[src/rtl/c5_mult.sv]
// c5 execute-stage iterative multiply/divide unit.
// Owns HI/LO; one radix-2 step per clock, 32 steps per operation.
module c5_mult #(
  parameter logic [31:0] P_DIV0_LO = 32'hFFFFFFFF
) (
  input  logic        I_clk,
  input  logic        I_rst_n,
  input  logic [31:0] I_a,
  input  logic [31:0] I_b,
  input  logic [3:0]  I_mult_func,
  output logic [31:0] O_c_mult,
  output logic        O_pause
);

  localparam logic [3:0] F_MFLO  = 4'd1;
  localparam logic [3:0] F_MFHI  = 4'd2;
  localparam logic [3:0] F_MTLO  = 4'd3;
  localparam logic [3:0] F_MTHI  = 4'd4;
  localparam logic [3:0] F_MULTU = 4'd5;
  localparam logic [3:0] F_MULT  = 4'd6;
  localparam logic [3:0] F_DIVU  = 4'd7;
  localparam logic [3:0] F_DIV   = 4'd8;

  logic [31:0] hi, lo, opd, a_raw;
  logic [63:0] acc;
  logic [5:0]  count;
  logic        is_div, div0, neg_q, neg_r;

  logic [31:0] n_hi, n_lo, n_opd, n_a_raw;
  logic [63:0] n_acc;
  logic [5:0]  n_count;
  logic        n_is_div, n_div0, n_neg_q, n_neg_r;

  logic        busy;
  logic        is_mf;
  logic        sgn;
  logic        start_div;
  logic [31:0] a_abs, b_abs;
  logic [32:0] mul_sum;
  logic [32:0] div_top;
  logic [33:0] div_diff;
  logic [63:0] step;
  logic [63:0] prod;
  logic [31:0] q, r;
  logic [31:0] fin_hi, fin_lo;

  assign busy  = (count != 6'd0);
  assign is_mf = (I_mult_func == F_MFLO) || (I_mult_func == F_MFHI);
  assign O_pause = busy && is_mf;

  always_comb begin
    O_c_mult = 32'd0;
    if (I_mult_func == F_MFLO) O_c_mult = lo;
    else if (I_mult_func == F_MFHI) O_c_mult = hi;
  end

  assign sgn = (I_mult_func == F_MULT) || (I_mult_func == F_DIV);
  assign start_div = (I_mult_func == F_DIVU) || (I_mult_func == F_DIV);
  assign a_abs = (sgn && I_a[31]) ? (~I_a + 32'd1) : I_a;
  assign b_abs = (sgn && I_b[31]) ? (~I_b + 32'd1) : I_b;

  // multiply: upper half accumulates, lower half shifts the multiplier out
  assign mul_sum = {1'b0, acc[63:32]} + {1'b0, (acc[0] ? opd : 32'd0)};
  // divide: restoring, remainder in upper half, quotient shifts in below
  assign div_top  = acc[63:31];
  assign div_diff = {1'b0, div_top} - {2'b00, opd};

  always_comb begin
    if (is_div) begin
      if (div_diff[33]) step = {div_top[31:0], acc[30:0], 1'b0};
      else step = {div_diff[31:0], acc[30:0], 1'b1};
    end else begin
      step = {mul_sum, acc[31:1]};
    end
  end

  assign prod = neg_q ? (~step + 64'd1) : step;
  assign q = step[31:0];
  assign r = step[63:32];

  always_comb begin
    if (!is_div) begin
      fin_hi = prod[63:32];
      fin_lo = prod[31:0];
    end else if (div0) begin
      fin_hi = a_raw;
      fin_lo = P_DIV0_LO;
    end else begin
      fin_hi = neg_r ? (~r + 32'd1) : r;
      fin_lo = neg_q ? (~q + 32'd1) : q;
    end
  end

  always_comb begin
    n_hi     = hi;
    n_lo     = lo;
    n_acc    = acc;
    n_opd    = opd;
    n_a_raw  = a_raw;
    n_count  = count;
    n_is_div = is_div;
    n_div0   = div0;
    n_neg_q  = neg_q;
    n_neg_r  = neg_r;
    if (busy) begin
      n_acc   = step;
      n_count = count - 6'd1;
      if (count == 6'd1) begin
        n_hi = fin_hi;
        n_lo = fin_lo;
      end
    end
    // a new command discards any in-flight result, even a final step
    if (!O_pause) begin
      case (I_mult_func)
        F_MTLO: begin
          n_hi    = hi;
          n_lo    = I_a;
          n_count = 6'd0;
        end
        F_MTHI: begin
          n_hi    = I_a;
          n_lo    = lo;
          n_count = 6'd0;
        end
        F_MULTU, F_MULT, F_DIVU, F_DIV: begin
          n_hi     = hi;
          n_lo     = lo;
          n_count  = 6'd32;
          n_is_div = start_div;
          n_acc    = {32'd0, (start_div ? a_abs : b_abs)};
          n_opd    = start_div ? b_abs : a_abs;
          n_a_raw  = I_a;
          n_div0   = start_div && (I_b == 32'd0);
          n_neg_q  = sgn && (I_a[31] ^ I_b[31]);
          n_neg_r  = sgn && I_a[31];
        end
        default: ;
      endcase
    end
  end

  always_ff @(posedge I_clk) begin
    if (!I_rst_n) begin
      hi     <= 32'd0;
      lo     <= 32'd0;
      acc    <= 64'd0;
      opd    <= 32'd0;
      a_raw  <= 32'd0;
      count  <= 6'd0;
      is_div <= 1'b0;
      div0   <= 1'b0;
      neg_q  <= 1'b0;
      neg_r  <= 1'b0;
    end else begin
      hi     <= n_hi;
      lo     <= n_lo;
      acc    <= n_acc;
      opd    <= n_opd;
      a_raw  <= n_a_raw;
      count  <= n_count;
      is_div <= n_is_div;
      div0   <= n_div0;
      neg_q  <= n_neg_q;
      neg_r  <= n_neg_r;
    end
  end

endmodule

[config.mk]
export PLATFORM = ihp-sg13g2
export DESIGN_NAME = c5_mult
export DESIGN_NICKNAME = d
export VERILOG_FILES = /design/src/rtl/c5_mult.sv
export SDC_FILE = /design/constraint.sdc
export NUM_CORES = 1
export LEC_CHECK = 0
export BUFFER_PORTS_ARGS = -buffer_cell sg13g2_buf_2
export CAP_MARGIN = 20
export CORE_UTILIZATION = 50
export DETAILED_ROUTE_END_ITERATION = 7
export PLACE_DENSITY = 0.67
export SETUP_SLACK_MARGIN = 0.4
export SYNTH_ARGS = -nofsm -noshare
export SYNTH_HDL_FRONTEND = slang
export SYNTH_SLANG_ARGS = --single-unit
[constraint.sdc]
create_clock -name I_clk -period 4.1 [get_ports I_clk]
set_input_delay 1.23 -clock I_clk [delete_from_list [all_inputs] [get_ports I_clk]]
set_output_delay 1.23 -clock I_clk [all_outputs]
set_load 0.02 [all_outputs]
==> results of run 1 <==
cells by family (layout without fill, tap and decap cells):
kind of cell              after synthesis  count (layout)  share of synthesized area, %
and+or+nand+nor                      1405            1405                         29.53
DFF                                   202             202                         24.07
other                                   1             202                       0.01766
muxes                                  90              90                         3.977
AOI/OAI and AO/OA                     930             930                         22.76
xor gates and xnor gates              230             230                         8.122
buffers and inverters                 570             687                         11.52
critical path: stages:
cell	delay, ns
buf_2	0.08
or4_1	0.25
nor4_2	0.13
nand3_1	0.14
buf_1	0.10
buf_1	0.07
buf_1	0.07
buf_1	0.07
buf_1	0.07
buf_1	0.06
buf_1	0.06
buf_1	0.06
buf_1	0.07
buf_1	0.07
buf_1	0.07
buf_1	0.06
buf_1	0.06
buf_1	0.07
buf_1	0.07
buf_1	0.08
buf_1	0.08
nor3_1	0.08
nor2_1	0.06
xnor2_1	0.13
mux2_1	0.17
nor2_1	0.19
a21oi_1	0.07
nor2_1	0.06
report_power, final:
group | total [mW] | internal, mW | switching, mW
Clock | 1.86 | 1.21 | 0.655
Sequential | 3.08 | 2.94 | 0.142
Combinational | 2.96 | 1.04 | 1.92
Total | 7.91 | 5.19 | 2.71
registers in the layout (all words and copies together) (netlist names):
signal and cells:
neg_r 1, hi 32, count 6, div0 1, acc 64, a_raw 32, neg_q 1, opd 32
lo 32, is_div 1
worst min path at each step:
stage,from,end,slack [ns],cells after the start
finish,a_raw[15]$_SDFFE_PN0P_,a_raw[15]$_SDFFE_PN0P_,0.29,2
global route,a_raw[3]$_SDFFE_PN0P_,a_raw[3]$_SDFFE_PN0P_,0.31,2
CTS,a_raw[22]$_SDFFE_PN0P_,a_raw[22]$_SDFFE_PN0P_,0.29,2
detailed placement,a_raw[7]$_SDFFE_PN0P_,a_raw[7]$_SDFFE_PN0P_,0.29,2
global placement,a_raw[22]$_SDFFE_PN0P_,a_raw[22]$_SDFFE_PN0P_,0.28,2
floorplan,hi[10]$_SDFFE_PN0P_,hi[10]$_SDFFE_PN0P_,0.27,2
Yosys cell counts (48+ instances only):
library cell,instances
a21o_1,50
a21oi_1,341
a221oi_1,95
a22oi_1,112
and2_1,60
buf_1,302
buf_2,91
dfrbpq_1,202
inv_1,110
mux2_1,89
nand2_1,426
nand2b_1,82
nand3_1,116
nor2_1,342
nor2b_1,54
nor3_1,85
o21ai_1,328
or2_1,48
xnor2_1,152
xor2_1,78
through the flow:
| step | cells | hold WS [ns] | util, % | setup slack, ns |
|---|---|---|---|---|
| floorplan | 3629 | 0.2672 | - | 0.4032 |
| global placement | 3633 | 0.2825 | 51.84 | 0.1756 |
| detailed placement | 3633 | 0.2864 | 51.84 | 0.1244 |
| CTS | 3667 | 0.2936 | 53.74 | 0.4085 |
| global route | 3746 | 0.3051 | 54.66 | 0.2903 |
| finish | 3746 | 0.2947 | 54.66 | 0.4150 |
final cells by class:
type	instances	area [µm²]	share of cell area (%)
Tie cell	202	1466	3.307
Sequential cell	202	9896	22.32
Clock buffer	34	1542	3.479
Timing Repair Buffer	538	4197	9.467
Multi-Input combinational cell	2655	26590	59.99
Inverter	115	636.9	1.437
routing by layer:
metal   share of wire (%)  wire length (µm)  track usage (%)  up-vias
Metal5               0.30               356          0.03672        -
Metal4                 10             12100            1.426       29
Metal3                 43             52050            22.56     1646
Metal2                 46             55750            36.29    12397
Metal1                  -                 -                -    12259
timing repair:
item / in CTS / in global routing
setup endpoints to repair: 0 / 42
setup buffers: 0 / 79
endpoints found under the hold margin: 0 / 0
resized for setup: 0 / 23
==> reports/results.ini, run 1 <==
[final_layout]
area_growth_pct = 7.830
fill_cells = 4882
design_area_um2 = 44330
drive_above_1_share_pct = 5.980
final_cell_mix = 424 x nand2_1, 407 x buf_1, 341 x a21oi_1, 340 x nor2_1, 328 x o21ai_1
fin_nets = 3815
layout_commonest_cell = nand2_1
diodes = 0

[routing]
antenna_left = 0
drc = 0
drt_pass1_iterations = 5
vias_per_cell = 7.029
drt_iter0_markers = 2544
num_vias = 26331
drt-total-wl_um = 120300
wl_per_cell_um = 32.11

[logic_synthesis]
netlist_instances = 3428
yosysUniqueCellTypes = 40
yosys_warnings = 1
synth_ff_type = dfrbpq_1
synth_area_leaders = dfrbpq_1 24%, a21oi_1 7.5%, nand2_1 7.5%
synth_area_leader_cell = dfrbpq_1
synth.avg_cell_area_um2 = 11.99
yosysTopAreaCellShare_pct = 24.07
netlist_area_um2 = 41110
ys_seq_area_share_pct = 24.07
synth-seq-cells = 202

[clock_network]
tritoncts = done
clock-sinks = 202
cts_inserted_buffers = 31
clk_pin_slew_ns = 0.03
htree_levels = 2
cts_hold_buf = 0
clk_latency_ns = 0.27
cts-root-buf = buf_16
clk_path_buf_depth = 3

[timing]
tightest_slew_ns = 0.5914
skew_ns = 0.01510
setup_tns_ns = 0
drv_fanout = 0
finalSetupViolCount = 0
finalCritPeriodShare_pct = 89.88
max_slew_margin_pct = 76.42
rsz0062_at_grt = yes
fmax_ghz = 0.2714
finalHoldViolations = 0
drv_slew = 0
layout_min_cycle_time_ns = 3.685

[grt]
globalRouteTotalUtil_pct = 14.73
grt_pass1_wl_um = 176800
grt_max_degree = 9
globalRouteOverflowTotal = 0
antenna_found_initial = 0
grt_pass1_vias = 24015

[floorplanning]
core_um2 = 81100
die_area_um2 = 103500
rows = 75
nWellTaps = 0
die_h_um = 321.7
die_w_um = 321.7
io-pin-count = 103
initial_core_util_pct = 50.69

[power_and_ir_drop]
p_per_area_nw_per_um2 = 178.4
p_leak_nw = 2451
vdd_ir_drop_max_mv = 8.512
total_power_mw = 7.907

[setup_path]
endpoint_kind = register
setup.worst_path.start = I_b[0]
r2r_cells = 27
path_max_fanout = 5
r2r_start = opd[23]$_SDFFE_PN0P_
endpoint = opd[13]$_SDFFE_PN0P_
worst_r2r_endpoint = hi[16]$_SDFFE_PN0P_
required_ns = 4.23
critPathLaunchType = input port
r2r_slack_ns = 0.51
crit_type = input port to register
arrival_ns = 3.82

[placed_design]
place.detailed.hpwl_um = 99240
placed_area_um2 = 42050
gp_congestion = 0.5692
place.port_buffers = 102

[run]
maxCapViolCount = 0

[run_status]
status = finished, final reports clean

[worst_hold_path]
hold_class = register to register

(Power assumes the default switching activity.)
==> run 2, diff against run 1 <==
--- a/config.mk
+++ b/config.mk
@@ -6,7 +6,6 @@
 export NUM_CORES = 1
 export LEC_CHECK = 0
 export BUFFER_PORTS_ARGS = -buffer_cell sg13g2_buf_2
-export CAP_MARGIN = 20
 export CORE_UTILIZATION = 50
 export DETAILED_ROUTE_END_ITERATION = 7
 export PLACE_DENSITY = 0.67
==> constraint.sdc (replaced) <==
create_clock -name I_clk -period 4.4 [get_ports I_clk]
set_input_delay 1.32 -clock I_clk [delete_from_list [all_inputs] [get_ports I_clk]]
set_output_delay 1.32 -clock I_clk [all_outputs]
set_load 0.02 [all_outputs]
==> run 2 against run 1 <==
  * Sequential power down 6.8%
  * Worst setup slack better by 0.18 ns
  * Register-to-register slack better by 0.09 ns
  * Largest power group unchanged
  * Sequential share of layout area rose by 0.35 points
  * First-iteration DRC count fell by 2.4%
==> reports/results.ini, run 2 (synthesis gave the netlist of run 1 again) <==
[grt]
grt_pass1_vias = 24053  ; +0.16%
globalRouteOverflowTotal = 0  ; unchanged
antenna_found_initial = 0  ; unchanged
grt_max_degree = 9  ; unchanged
grt_pass1_wl_um = 175500  ; -0.73%
globalRouteTotalUtil_pct = 14.65  ; -0.082 points

[floorplanning]
initial_core_util_pct = 50.69  ; unchanged
die_w_um = 321.7  ; unchanged
io-pin-count = 103  ; unchanged
die_h_um = 321.7  ; unchanged
nWellTaps = 0  ; unchanged
rows = 75  ; unchanged
core_um2 = 81100  ; unchanged
die_area_um2 = 103500  ; unchanged

[worst_hold_path]
hold_start = a_raw[25]$_SDFFE_PN0P_
hold_class = register to register
hold_depth = 2  ; unchanged

[routing]
vias_per_cell = 7.046  ; +0.24%
num_vias = 25879  ; -1.7%
drt_iter0_markers = 2483  ; -2.4%
wirelength_metal2_um = 54640  ; -2.0%
drt_pass1_iterations = 5  ; unchanged
metal4WireLength_um = 12660  ; +4.6%
route.metal3.wl_um = 51690  ; -0.70%
wl_per_cell_um = 32.45  ; +1.1%
drc = 0  ; unchanged
antenna_left = 0  ; unchanged
drt-total-wl_um = 119200  ; -0.90%

[final_layout]
design_area_um2 = 43640  ; -1.6%
largest_register = acc
largest_register_ffs = 64  ; unchanged
layout_commonest_cell = nand2_1
diodes = 0  ; unchanged
area_growth_pct = 6.148
final_cell_mix = 425 x nand2_1, 348 x buf_1, 341 x nor2_1, 341 x a21oi_1, 328 x o21ai_1
drive_above_1_share_pct = 5.309  ; -0.67 points
fin_nets = 3742  ; -1.9%

[run_status]
status = finished, final reports clean

[setup_path]
critPathLaunchType = register
setup.worst_path.start = acc[33]$_SDFF_PN0_
r2r_cells = 20  ; -26%
r2r_slack_ns = 0.60  ; +0.09 ns
endpoint = hi[30]$_SDFFE_PN0P_
worst_r2r_endpoint = hi[30]$_SDFFE_PN0P_
arrival_ns = 3.94  ; +0.12 ns
endpoint_kind = register
r2r_start = acc[33]$_SDFF_PN0_
crit_type = register to register
required_ns = 4.53  ; +0.30 ns
path_max_fanout = 7  ; +2

[clock_network]
clk_pin_slew_ns = 0.02  ; about the same
clk_path_buf_depth = 3  ; unchanged
tritoncts = done
cts_hold_buf = 0  ; unchanged
htree_levels = 2  ; unchanged
cts_inserted_buffers = 31  ; unchanged
clock-sinks = 202  ; unchanged
cts-root-buf = buf_16
clk_latency_ns = 0.26  ; about the same

[run]
maxCapViolCount = 0  ; unchanged

[placed_design]
pre_cts_slack_ns = 0.3365  ; +0.2122 ns
gp_congestion = 0.5661  ; -0.54%
placed_area_um2 = 41920  ; -0.31%
place.port_buffers = 102  ; unchanged
place.detailed.hpwl_um = 99140  ; about the same

[timing]
setup_slack_ns = 0.5952  ; +0.1802 ns
rsz0062_at_grt = yes
fmax_ghz = 0.2628
setup_tns_ns = 0  ; unchanged
finalSetupViolCount = 0  ; unchanged
max_slew_margin_pct = 75.99  ; -0.43 points
skew_ns = 0.008727  ; -0.006370 ns
finalCritPeriodShare_pct = 86.47
drv_slew = 0  ; unchanged
finalHoldViolations = 0  ; unchanged
drv_fanout = 0  ; unchanged
layout_min_cycle_time_ns = 3.805
tightest_slew_ns = 0.6021  ; +0.01075 ns

[power_and_ir_drop]
p_per_area_nw_per_um2 = 166.2  ; -6.8%
vdd_ir_drop_max_mv = 8.340  ; -2.0%
p_leak_nw = 2493  ; +1.7%

run 2: cell type report:
| class | count | area, µm² |
|---|---|---|
| inverter | 115 | 635.0 |
| tie | 202 | 1466 |
| sequential | 202 | 9896 |
| timing repair buffer | 465 | 3607 |
| clock buffer | 34 | 1542 |
| multi-input combinational | 2655 | 26490 |
| fill | 4885 | 37470 |
run 2: power breakdown:
part | internal [mW] | switching [mW] | total, mW
sequential | 2.74 | 0.129 | 2.87
combinational | 0.908 | 1.74 | 2.65
clock | 1.12 | 0.608 | 1.73
run 2: worst min path at each step:
stage,endpoint,slack (ns)
floorplan,hi[10]$_SDFFE_PN0P_,0.27
global placement,a_raw[19]$_SDFFE_PN0P_,0.28
detailed placement,a_raw[0]$_SDFFE_PN0P_,0.29
CTS,a_raw[0]$_SDFFE_PN0P_,0.29
global route,a_raw[0]$_SDFFE_PN0P_,0.30
finish,a_raw[25]$_SDFFE_PN0P_,0.29
run 2: worst max-delay path, cell delays in order (launching register included):
cell and delay [ns]:
dfrbpq_1 0.19, buf_1 0.13, or2_1 0.13, a221oi_1 0.28, o21ai_1 0.22, a221oi_1 0.19
buf_2 0.13, buf_2 0.09, o21ai_1 0.12, a21o_1 0.15, a221oi_1 0.29, mux2_1 0.27
nand3b_1 0.14, or4_1 0.29, nor4_2 0.24, buf_1 0.13, nand3_1 0.12, o21ai_1 0.13
xor2_1 0.09, a221oi_1 0.27, nor3_2 0.08
run 2: per-stage QoR:
stage,hold WS (ns),util (%),power [mW],cells
2_1_floorplan,0.2672,-,4.844,3629
3_3_place_gp,0.2830,51.68,5.382,3621
3_5_place_dp,0.2860,51.68,5.428,3621
4_1_cts,0.2932,53.58,7.151,3655
5_1_grt,0.3045,53.80,7.543,3673
6_report,0.2926,53.80,7.252,3673
run 2: repair_timing:
action | 4_1_cts | 5_1_grt
setup endpoints to repair | 0 | 22
resized for setup | 0 | 4
setup buffers | 0 | 18
run 2: metal layers:
metal / vias up / global-route usage [%] / share of wire [%]
Metal2: 12170 / 35.39 / 46
Metal4: 18 / 1.940 / 11
Metal3: 1570 / 22.58 / 43
Metal5: - / 0.03672 / 0.17
Metal1: 12121 / - / -
